[config.mk]
export PLATFORM = ihp-sg13g2
export DESIGN_NAME = uart_tx_ctrl
export DESIGN_NICKNAME = d
export VERILOG_FILES = /design/src/rtl/uart_pkg.sv /design/src/rtl/uart_baud_cnt.sv /design/src/rtl/uart_tx_ctrl.sv
export SDC_FILE = /design/constraint.sdc
export NUM_CORES = 1
export LEC_CHECK = 0
export BUFFER_PORTS_ARGS = -buffer_cell sg13g2_buf_2
export CAP_MARGIN = 15
export CORE_UTILIZATION = 50
export DETAILED_ROUTE_END_ITERATION = 7
export GPL_TIMING_DRIVEN = 0
export MAX_ROUTING_LAYER = Metal4
export PLACE_DENSITY_LB_ADDON = 0.12
export SYNTH_ARGS = -nofsm -noshare
export SYNTH_HDL_FRONTEND = slang
export SYNTH_SLANG_ARGS = --single-unit
[constraint.sdc]
create_clock -name clk -period 1.1 [get_ports clk]
set_input_delay 0.055 -clock clk [delete_from_list [all_inputs] [get_ports clk]]
set_output_delay 0.055 -clock clk [all_outputs]
set_load 0.05 [all_outputs]
[src/rtl/uart_pkg.sv]
// Shared UART definitions: FSM state encodings and default timing, used by both tx and rx sides.
package uart_pkg;

  typedef enum logic [2:0] {
    ST_IDLE   = 3'd0,
    ST_START  = 3'd1,
    ST_DATA   = 3'd2,
    ST_PARITY = 3'd3,
    ST_STOP   = 3'd4
  } uart_state_t;

  // 100 MHz core clock at 115200 baud
  localparam int CLKS_PER_BIT_DEF = 868;
  localparam int DATA_W_DEF       = 8;

endpackage

[src/rtl/uart_baud_cnt.sv]
// Bit-period counter: counts 0..CLKS_PER_BIT-1 and wraps; held at 0 while clear is high.
// bit_end marks the last cycle of a period, bit_pre the cycle before it (lets callers register period-end outputs).
module uart_baud_cnt
  import uart_pkg::*;
#(
  parameter int CLKS_PER_BIT = CLKS_PER_BIT_DEF
) (
  input  logic clk,
  input  logic rst,
  input  logic clear,
  output logic bit_end,
  output logic bit_pre
);

  localparam int CW = (CLKS_PER_BIT > 1) ? $clog2(CLKS_PER_BIT) : 1;
  localparam logic [CW-1:0] LAST = CW'(CLKS_PER_BIT - 1);
  localparam logic [CW-1:0] PRE  = CW'(CLKS_PER_BIT - 2);

  logic [CW-1:0] baud_cnt;

  always_ff @(posedge clk or posedge rst) begin
    if (rst) begin
      baud_cnt <= '0;
    end else if (clear || bit_end) begin
      baud_cnt <= '0;
    end else begin
      baud_cnt <= baud_cnt + CW'(1);
    end
  end

  assign bit_end = (baud_cnt == LAST);
  assign bit_pre = (baud_cnt == PRE);

endmodule

[src/rtl/uart_tx_ctrl.sv]
// 8N1 UART transmit controller driving an external load/shift-right serialiser; accept-to-idle is 10 bit periods.
// tx_start is ignored while busy (no queuing). Define UART_TX_PARITY_EN to add an even-parity bit (11 periods).
module uart_tx_ctrl
  import uart_pkg::*;
#(
  parameter int CLKS_PER_BIT = CLKS_PER_BIT_DEF,
  parameter int DATA_W       = DATA_W_DEF
) (
  input  logic              clk,
  input  logic              rst,
  input  logic              tx_start,
  input  logic [DATA_W-1:0] tx_data,
  output logic              sr_load,
  output logic              sr_enable,
  output logic [DATA_W-1:0] sr_data,
  input  logic              sr_lsb,
  output logic              tx,
  output logic              busy,
  output logic              done
);

  localparam int BW = $clog2(DATA_W + 1);
  localparam logic [BW-1:0] LAST_BIT = BW'(DATA_W - 1);

  uart_state_t       state, state_nxt;
  logic [BW-1:0]     bit_cnt, bit_cnt_nxt;
  logic [DATA_W-1:0] sr_data_nxt;
  logic              busy_nxt, sr_load_nxt, sr_enable_nxt, done_nxt;
  logic              bit_end, bit_pre, clear;

  // Counter parks at zero in IDLE so every frame starts on a fresh period.
  assign clear = (state == ST_IDLE);

  uart_baud_cnt #(
    .CLKS_PER_BIT(CLKS_PER_BIT)
  ) u_baud (
    .clk     (clk),
    .rst     (rst),
    .clear   (clear),
    .bit_end (bit_end),
    .bit_pre (bit_pre)
  );

  always_ff @(posedge clk or posedge rst) begin
    if (rst) begin
      state     <= ST_IDLE;
      bit_cnt   <= '0;
      sr_data   <= '0;
      busy      <= 1'b0;
      sr_load   <= 1'b0;
      sr_enable <= 1'b0;
      done      <= 1'b0;
    end else begin
      state     <= state_nxt;
      bit_cnt   <= bit_cnt_nxt;
      sr_data   <= sr_data_nxt;
      busy      <= busy_nxt;
      sr_load   <= sr_load_nxt;
      sr_enable <= sr_enable_nxt;
      done      <= done_nxt;
    end
  end

  always_comb begin
    state_nxt     = state;
    bit_cnt_nxt   = bit_cnt;
    sr_data_nxt   = sr_data;
    busy_nxt      = busy;
    sr_load_nxt   = 1'b0;
    sr_enable_nxt = 1'b0;
    done_nxt      = 1'b0;
    case (state)
      ST_IDLE: begin
        if (tx_start) begin
          sr_data_nxt = tx_data;
          state_nxt   = ST_START;
          busy_nxt    = 1'b1;
          sr_load_nxt = 1'b1;
        end
      end
      ST_START: begin
        if (bit_end) begin
          state_nxt   = ST_DATA;
          bit_cnt_nxt = '0;
        end
      end
      ST_DATA: begin
        // Registered pulse lands in the last cycle of the bit, so the shift hits the boundary edge.
        sr_enable_nxt = bit_pre;
        if (bit_end) begin
          if (bit_cnt == LAST_BIT) begin
            bit_cnt_nxt = '0;
`ifdef UART_TX_PARITY_EN
            state_nxt   = ST_PARITY;
`else
            state_nxt   = ST_STOP;
`endif
          end else begin
            bit_cnt_nxt = bit_cnt + BW'(1);
          end
        end
      end
`ifdef UART_TX_PARITY_EN
      ST_PARITY: begin
        if (bit_end) begin
          state_nxt = ST_STOP;
        end
      end
`endif
      ST_STOP: begin
        done_nxt = bit_pre;
        if (bit_end) begin
          state_nxt = ST_IDLE;
          busy_nxt  = 1'b0;
        end
      end
      default: begin
        state_nxt = ST_IDLE;
        busy_nxt  = 1'b0;
      end
    endcase
  end

  always_comb begin
    tx = 1'b1;
    case (state)
      ST_START: tx = 1'b0;
      ST_DATA:  tx = sr_lsb;
`ifdef UART_TX_PARITY_EN
      ST_PARITY: tx = ^sr_data;
`endif
      default:  tx = 1'b1;
    endcase
  end

endmodule

==> impl_metrics.py, run 1 <==
metrics = {
    "synth": {
        "synth-seq-cells": 29,
        "synthTopCellsByCount": "dfrbpq_1 (29), nor2_1 (18), o21ai_1 (12)",
        "synth_cells": 140,
        "syn-num-nets": 152,
        "syn-cell-area_mm2": 0.00261,
        "yosys_most_used_dff": "dfrbpq_1",
        "yosysMostFrequentCell": "dfrbpq_1",
        "synth_top_cell_by_area": "dfrbpq_1",
        "yosys.area.top_type_share_pct": 54.5,
        "ys_seq_area_share_pct": 54.5,
        "synth.avg_cell_area_um2": 18.6,
        "yosys-top-cells-area": "dfrbpq_1 (54%), mux2_1 (5.6%), nor2_1 (5.0%), o21ai_1 (4.2%), xor2_1 (3.9%)",
        "synth_warnings": 1,
        "yosysUniqueCellTypes": 28,
    },
    "die": {
        "die_height_um": 107,
        "core_area_mm2": 0.00487,
        "die_area_mm2": 0.0115,
        "io_pins": 25,
        "start_util_pct": 53.6,
        "num_rows": 18,
        "dieWidth_um": 107,
        "n_tap_cell": 0,
    },
    "layout": {
        "layout-drive-gt1-share_pct": 30.1,
        "final_area_mm2": 0.00333,
        "nFillCells": 224,
        "multi_input_area_mm2": 0.00106,
        "register_area_mm2": 0.00143,
        "diodes": 0,
        "fin_nets": 217,
        "syn_to_final_growth_pct": 27.7,
    },
    "global_route": {
        "grt_usage_pct": 8.11,
        "grt_start_max_net_pins": 9,
        "grt_pass1_vias": 1154,
        "grt_pass1_wl_mm": 7.03,
        "grt_overflow": 0,
        "antenna_found_initial": 0,
    },
    "timing": {
        "final_max_slew_viol_count": 0,
        "setup_slack_ns": -0.0127,
        "clock_skew_ns": 0.00723,
        "setup_viol": 1,
        "period_share_pct": 101,
        "finalHoldViolCount": 0,
        "relSlewSlack_pct": 90.2,
        "fmax_mhz": 899,
        "min_period_ns": 1.11,
        "worst_slew_pin_slew_ns": 0.246,
        "rsz0062_at_grt": "yes",
        "drv_fanout": 0,
    },
    "worst_setup_path": {
        "slowest_delay_ns": 0.19,
        "cp_top_family": "buffers and inverters",
        "slowest_stage": "dfrbpq_2",
        "crit_top_cell": "buf_1",
        "worstPathCellList": "buf_1, buf_1, buf_1, buf_1, buf_1, buf_1, buf_1, nand3_1, xor2_1, nor2_1",
        "critPathLaunchType": "flip-flop",
        "worst_ep_arrival_time_ns": 1.21,
        "cp_max_fo": 2,
        "crit_required_ns": 1.20,
        "critPathKind": "reg2reg",
        "critPathCaptureType": "flip-flop",
        "path_buf_inv": 7,
    },
    "place": {
        "hpwlAfterDp_mm": 3.15,
        "preCtsSetupSlack_ns": -0.0816,
        "place_area_mm2": 0.00289,
        "place.gp.congestion": 0.584,
        "port_buffers": 24,
    },
    "hold_path": {
        "hp-class": "in2reg",
    },
    "route": {
        "first_iter_violations": 86,
        "firstDrtPassIters": 4,
        "viasPerCell": 5.78,
        "drc": 0,
        "antenna_left": 0,
        "num_vias": 1190,
        "wire_per_inst_um": 23.4,
        "wirelength_mm": 4.82,
    },
    "clock_network": {
        "cts_tree": "built",
        "cts_buffers": 9,
        "clock_latency_ns": 0.22,
        "clockBufferDepth": 2,
        "clock_sinks": 29,
        "htreeDepth": 3,
        "path_clk_slew_ns": 0.04,
        "cts_root_buffer": "buf_4",
    },
    "run_status": {
        "outcome": "complete, but fails checks",
        "violations": "negative setup slack",
    },
    "power_and_ir_drop": {
        "ir_drop_uv": 5440,
        "power.density_mw_per_mm2": 598,
        "p_leak_nw": 120,
        "finalPower_mw": 1.99,
    },
    "flow_run": {
        "drv_cap": 0,
    },
}
-- cells in the final DEF, fill, tap and decap left out, drive strengths merged, types with 5 or more instances in the layout --
cell type / n
buf: 70
dfrbpq: 29
inv: 9
mux2: 8
nand2: 8
nand2b: 5
nand3: 10
nor2: 18
nor2b: 7
o21ai: 12
xor2: 7
-- kinds of logic after synthesis --
| family | Yosys count | synth area share [%] |
|---|---|---|
| buffers and inverters | 13 | 5.63 |
| DFF | 29 | 54.5 |
| and+or+nand+nor | 65 | 23.6 |
| muxes | 8 | 5.56 |
| xor gates and xnor gates | 9 | 5.01 |
| AOI/OAI and AO/OA | 16 | 5.70 |
-- cell type report --
type | count | share of cell area (%)
flip-flops and latches | 29 | 43.0
multi-input cells | 98 | 31.7
repair buffers | 54 | 16.0
clock buffers | 9 | 3.92
plain buffers | 7 | 3.86
inverters | 6 | 0.980
clock inverters | 3 | 0.490
-- metal layers --
metal   track usage (%)  vias up  wire [um]
Metal1                -      631          -
Metal2             15.6      524       2760
Metal3             8.57       35       1910
Metal4                0        0        162
Metal5                -        -          0
-- metrics by stage --
| stage | hold WS (ns) | util [%] | instances | TNS [ns] |
|---|---|---|---|---|
| 6_report | 0.0327 | 68.5 | 206 | -0.0127 |
| 5_1_grt | 0.0131 | 68.5 | 206 | -0.471 |
| 4_1_cts | 0.0219 | 63.1 | 187 | 0 |
| 3_5_place_dp | 0.250 | 59.4 | 173 | -0.332 |
| 3_3_place_gp | 0.248 | 58.1 | 164 | 0 |
| 2_1_floorplan | 0.186 | - | 140 | 0 |
-- state kept, by name, summed over array words and instances (netlist names) --
signal           flops
done                 1
bit_cnt              4
state                3
u_baud.baud_cnt     10
busy                 1
sr_data              8
sr_enable            1
sr_load              1
-- timing repair --
action,CTS,global route
setup endpoints to repair,10,17
pin swaps,0,8
setup buffers,2,20
gates resized for setup,6,21
hold buffers,0,0
-- power by group --
part	internal [mW]	total [mW]	switching (mW)
sequential	1.40	1.40	0
clock	0.306	0.563	0.256
combinational	0.0127	0.0306	0.0179
total	1.72	1.99	0.274
-- worst register-to-register path, stage by stage (launching register included) --
cell      delay [ns]
dfrbpq_2        0.19
buf_1           0.07
buf_1           0.06
buf_1           0.08
buf_1           0.08
buf_1           0.07
buf_1           0.09
buf_1           0.08
nand3_1         0.10
xor2_1          0.12
nor2_1          0.06
-- path summary, 6_finish.rpt --
| check | start | endpoint | slack (ns) | depth (start not counted) |
|---|---|---|---|---|
| setup / recovery | u_baud.baud_cnt[5] | u_baud.baud_cnt[6] | -0.01 | 10 |
| hold / removal | tx_data[7] | sr_data[7] | 0.03 | 2 |
| setup reg to reg | u_baud.baud_cnt[5] | u_baud.baud_cnt[6] | -0.01 | 10 |
| hold reg to reg | bit_cnt[3] | bit_cnt[3] | 0.31 | 2 |
| max in group asynchronous | rst | sr_data[6] | 0.47 | 4 |
| min in group asynchronous | rst | u_baud.baud_cnt[3] | 0.08 | 2 |
Note: power is estimated with default switching activity, not from simulation.
==> inputs of run 2 (changes only) <==
--- a/config.mk
+++ b/config.mk
@@ -5,10 +5,12 @@
 export SDC_FILE = /design/constraint.sdc
 export NUM_CORES = 1
 export LEC_CHECK = 0
-export BUFFER_PORTS_ARGS = -buffer_cell sg13g2_buf_2
 export CAP_MARGIN = 15
-export CORE_UTILIZATION = 50
+export CELL_PAD_IN_SITES_DETAIL_PLACEMENT = 2
+export CELL_PAD_IN_SITES_GLOBAL_PLACEMENT = 2
+export CORE_UTILIZATION = 41
 export DETAILED_ROUTE_END_ITERATION = 7
+export DONT_BUFFER_PORTS = 1
 export GPL_TIMING_DRIVEN = 0
 export MAX_ROUTING_LAYER = Metal4
 export PLACE_DENSITY_LB_ADDON = 0.12
==> impl_metrics.py, run 2 (synthesized netlist as in run 1, its figures left out) <==
metrics = {
    "flow_run": {
        "drv_cap": 0,
    },
    "power_and_ir_drop": {
        "finalPower_mw": 2.01,
        "ir_drop_uv": 4110,
        "p_leak_nw": 189,
        "power.density_mw_per_mm2": 625,
    },
    "timing": {
        "rsz0062_at_grt": "yes",
        "relSlewSlack_pct": 88.9,
        "period_share_pct": 96.8,
        "fin_hold_ws_ns": 0.0966,
        "final_max_slew_viol_count": 0,
        "min_period_ns": 1.06,
        "fmax_mhz": 939,
        "finalHoldViolCount": 0,
        "setup_viol": 0,
        "worst_slew_pin_slew_ns": 0.279,
        "clock_skew_ns": 0.00550,
        "drv_fanout": 0,
    },
    "route": {
        "first_iter_violations": 35,
        "drc": 0,
        "viasPerCell": 6.14,
        "firstDrtPassIters": 4,
        "wire_per_inst_um": 31.7,
        "antenna_left": 0,
        "wirelength_mm": 5.86,
        "num_vias": 1136,
    },
    "place": {
        "hpwlAfterDp_mm": 3.54,
        "port_buffers": 0,
        "place.gp.congestion": 0.565,
        "post-place-cells": 150,
    },
    "layout": {
        "mostFrequentLayoutCells": "dfrbpq_1 (22), buf_1 (18), nor2_1 (17)",
        "nFillCells": 367,
        "layout-drive-gt1-share_pct": 21.6,
        "top_register": "u_baud.baud_cnt",
        "final_common_cell": "dfrbpq_1",
        "fin_cells": 185,
        "postLayoutCoreUtil_pct": 53.8,
        "syn_to_final_growth_pct": 23.5,
        "register_area_mm2": 0.00143,
        "fin_nets": 196,
        "largest_reg_flops": 10,
        "diodes": 0,
        "multi_input_area_mm2": 0.00106,
        "reg.largest.list": "u_baud.baud_cnt x10, sr_data x8, bit_cnt x4",
    },
    "run_status": {
        "outcome": "finished, final reports clean",
    },
    "worst_setup_path": {
        "critPathKind": "reg2reg",
        "ff2ff_path_depth": 7,
        "critPathLaunchType": "flip-flop",
        "cp_max_fo": 8,
        "slowest_stage": "dfrbpq_1",
        "crit_required_ns": 1.20,
        "worstPathCellList": "nor2_1, nand4_1, buf_4, buf_2, o21ai_1, buf_4, nor2_1",
        "slowest_delay_ns": 0.21,
        "critPathCaptureType": "flip-flop",
        "worst_ep_arrival_time_ns": 1.17,
    },
    "clock_network": {
        "htreeDepth": 3,
        "clock_sinks": 29,
        "clockBufferDepth": 2,
        "cts_tree": "built",
        "path_clk_slew_ns": 0.04,
        "cts_buffers": 9,
        "cts_root_buffer": "buf_4",
        "clock_latency_ns": 0.22,
    },
    "hold_path": {
        "hp-class": "in2async",
    },
    "global_route": {
        "grt_start_max_net_pins": 9,
        "grt_pass1_wl_mm": 8.58,
        "antenna_found_initial": 0,
        "grt_usage_pct": 8.61,
        "grt_overflow": 0,
        "grt_pass1_vias": 1216,
    },
    "die": {
        "start_util_pct": 43.6,
        "dieWidth_um": 115,
        "die_height_um": 115,
        "n_tap_cell": 0,
        "core_area_mm2": 0.00599,
        "die_area_mm2": 0.0132,
        "io_pins": 25,
        "num_rows": 20,
    },
}
run 2: layout make-up:
type,instances,share of cell area (%)
inverter,6,1.01
sequential,29,44.5
multi-input combinational,98,32.8
clock buffer,9,4.05
clock inverter,3,0.507
timing repair buffer,33,13.2
buffer,7,4.00
run 2: what timing repair did:
item / CTS / global route
pin swaps: 4 / 6
endpoints found under the setup margin: 10 / 19
resized for setup: 16 / 10
hold endpoints to repair: 8 / 0
hold buffers: 8 / 0
setup buffers: 5 / 10
run 2: critical path: cells and delay by family (launching register included):
family	cells	cell delay, ns
buf+inv	3	0.37
simple gates	3	0.25
flops	1	0.21
compound gates	1	0.12
run 2: metrics by stage:
stage                     setup TNS [ns]  setup WS [ns]  instance area, um^2
after floorplan                        0          0.192                 2610
after global placement                 0         0.0613                 2610
after detailed placement          -0.782         -0.165                 2680
after CTS                              0        0.00389                 3080
after global routing              -0.377        -0.0396                 3220
final                                  0         0.0354                 3220
run 2: where the power goes:
group          switching [mW]  internal, mW
Sequential                  0          1.40
Combinational          0.0186        0.0188
Clock                   0.268         0.307
Total                   0.286          1.73
run 2: path summary, 6_finish.rpt:
kind                       slack, ns                 end                from
max reg2reg                     0.04  u_baud.baud_cnt[8]  u_baud.baud_cnt[2]
min in group clk                0.16                busy            tx_start
min reg2reg                     0.31          bit_cnt[3]          bit_cnt[3]
min                              0.1             sr_load                 rst
max in group asynchronous       0.45          sr_data[1]                 rst
max                             0.04  u_baud.baud_cnt[8]  u_baud.baud_cnt[2]
run 2: routing by layer:
metal / wire length, um / global-route usage, %
Metal5: 0 / -
Metal4: 89 / 0
Metal3: 2090 / 8.13
Metal2: 3680 / 17.9
==> inputs of run 3 (changes only) <==
--- a/config.mk
+++ b/config.mk
@@ -8,10 +8,9 @@
 export CAP_MARGIN = 15
 export CELL_PAD_IN_SITES_DETAIL_PLACEMENT = 2
 export CELL_PAD_IN_SITES_GLOBAL_PLACEMENT = 2
-export CORE_UTILIZATION = 41
+export CORE_UTILIZATION = 45
 export DETAILED_ROUTE_END_ITERATION = 7
 export DONT_BUFFER_PORTS = 1
-export GPL_TIMING_DRIVEN = 0
 export MAX_ROUTING_LAYER = Metal4
 export PLACE_DENSITY_LB_ADDON = 0.12
 export SYNTH_ARGS = -nofsm -noshare
==> constraint.sdc (replaced) <==
create_clock -name clk -period 1.3 [get_ports clk]
set_input_delay 0.065 -clock clk [delete_from_list [all_inputs] [get_ports clk]]
set_output_delay 0.065 -clock clk [all_outputs]
set_load 0.05 [all_outputs]
==> impl_metrics.py, run 3 (synthesized netlist as in run 1, its figures left out) <==
metrics = {
    "layout": {
        "top_register": "u_baud.baud_cnt",
        "register_area_mm2": 0.00142,
        "layout-drive-gt1-share_pct": 12.0,
        "diodes": 0,
        "final_common_cell": "dfrbpq_1",
        "fin_cells": 166,
        "fin_nets": 177,
        "nFillCells": 325,
        "multi_input_area_mm2": 0.00105,
        "mostFrequentLayoutCells": "dfrbpq_1 (29), nor2_1 (18), o21ai_1 (12)",
        "largest_reg_flops": 10,
        "reg.largest.list": "u_baud.baud_cnt x10, sr_data x8, bit_cnt x4",
        "syn_to_final_growth_pct": 10.4,
    },
    "timing": {
        "relSlewSlack_pct": 88.6,
        "period_share_pct": 90.6,
        "final_max_slew_viol_count": 0,
        "setup_viol": 0,
        "worst_slew_pin_slew_ns": 0.286,
        "fmax_mhz": 849,
        "finalHoldViolCount": 0,
        "min_period_ns": 1.18,
        "drv_fanout": 0,
        "rsz0062_at_grt": "no",
        "clock_skew_ns": 0.00447,
        "setup_tns_ns": 0,
    },
    "worst_setup_path": {
        "critPathLaunchType": "flip-flop",
        "critPathKind": "reg2out",
        "crit_required_ns": 1.24,
        "ff2ff_path_depth": 6,
        "slowest_delay_ns": 0.21,
        "regToRegEndpoint": "bit_cnt[1]",
        "worstPathCellList": "buf_1, nand2b_2, o21ai_1, nand2_1, buf_2",
        "worstReg2RegStart": "u_baud.baud_cnt[5]",
        "worst_ep_arrival_time_ns": 1.11,
        "reg2reg_slack_ns": 0.13,
        "cp_max_fo": 8,
        "critPathCaptureType": "output pin",
        "slowest_stage": "dfrbpq_1",
    },
    "route": {
        "first_iter_violations": 69,
        "wirelength_mm": 4.88,
        "wire_per_inst_um": 29.4,
        "num_vias": 1048,
        "firstDrtPassIters": 4,
        "viasPerCell": 6.31,
        "drc": 0,
        "antenna_left": 0,
    },
    "hold_path": {
        "hold_end": "state[0]",
        "worstHoldPathCells": 3,
        "hp-start": "tx_start",
        "hp-class": "in2reg",
    },
    "die": {
        "dieWidth_um": 111,
        "num_rows": 19,
        "start_util_pct": 47.9,
        "die_area_mm2": 0.0124,
        "die_height_um": 111,
        "n_tap_cell": 0,
        "io_pins": 25,
        "core_area_mm2": 0.00545,
    },
    "clock_network": {
        "cts_root_buffer": "buf_4",
        "cts_tree": "built",
        "htreeDepth": 3,
        "cts_buffers": 9,
        "clockBufferDepth": 2,
        "path_clk_slew_ns": 0.04,
        "clock_latency_ns": 0.22,
        "clock_sinks": 29,
    },
    "global_route": {
        "grt_usage_pct": 8.33,
        "grt_pass1_wl_mm": 7.81,
        "grt_start_max_net_pins": 9,
        "antenna_found_initial": 0,
        "grt_busiest_layer": "Metal2",
        "use_metal2_pct": 16.8,
        "grtUsagemetal4_pct": 0,
        "metal3_usage_pct": 8.18,
        "grt_pass1_vias": 1149,
        "grt_overflow": 0,
    },
    "power_and_ir_drop": {
        "power.density_mw_per_mm2": 587,
        "finalPower_mw": 1.69,
        "ir_drop_uv": 2920,
        "p_leak_nw": 173,
    },
    "place": {
        "port_buffers": 0,
        "place.gp.congestion": 0.555,
        "post-place-cells": 146,
        "hpwlAfterDp_mm": 3.61,
    },
    "flow_run": {
        "drv_cap": 0,
    },
    "run_status": {
        "outcome": "finished, final reports clean",
    },
}
-- run 3: cell count changes in the layout (fill, tap and decap cells not counted), sizes merged --
| cell | previous run | this run |
|---|---|---|
| buf | 41 | 22 |
-- run 3: layer usage --
layer / vias to the layer above / routed length (um)
Metal1: 549 / -
Metal2: 489 / 2940
Metal3: 10 / 1900
Metal4: 0 / 30
Metal5: - / 0
-- run 3: area by class of cell --
class / instances / share of cell area (%)
multi-input combinational: 98 / 36.4
clock inverter: 3 / 0.567
clock buffer: 9 / 4.54
inverter: 6 / 1.13
sequential: 29 / 49.3
timing repair buffer: 21 / 8.07
-- run 3: how the worst max path moves through the flow --
stage	start	to	slack, ns	cells past startpoint
after floorplan	u_baud.baud_cnt[5]	done	0.39	6
after global placement	u_baud.baud_cnt[5]	bit_cnt[1]	0.18	6
after detailed placement	u_baud.baud_cnt[5]	bit_cnt[1]	0.08	6
after CTS	u_baud.baud_cnt[5]	bit_cnt[1]	0.07	6
after global routing	state[0]	tx	0.009	5
final	state[0]	tx	0.12	5
-- run 3: power by group --
group / switching [mW] / total [mW] / internal (mW)
combinational: 0.0147 / 0.0305 / 0.0158
sequential: 0 / 1.18 / 1.18
clock: 0.216 / 0.475 / 0.259
-- run 3: metrics by stage --
stage               cell area [um^2]  hold WS [ns]  setup WS, ns  utilization [%]
finish                          2880        0.0801         0.122             52.9
global route                    2880        0.0909       0.00872             52.9
CTS                             2870        0.0810        0.0693             52.7
detailed placement              2590         0.201        0.0790             47.6
global placement                2590         0.199         0.185             47.6
floorplan                       2610         0.196         0.392                -
-- run 3: what timing repair did --
item / in CTS / in global routing
hold buffers: 8 / 0
endpoints found under the hold margin: 8 / 0
gates resized for setup: 0 / 2
endpoints found under the setup margin: 0 / 2
setup buffers: 0 / 0
-- run 3: worst max-delay path: cells and delay by family (launching register included) --
kind,cells,cell delay (ns)
AOI/OAI and AO/OA,1,0.12
buffers and inverters,2,0.30
DFF,1,0.21
and+or+nand+nor,2,0.26
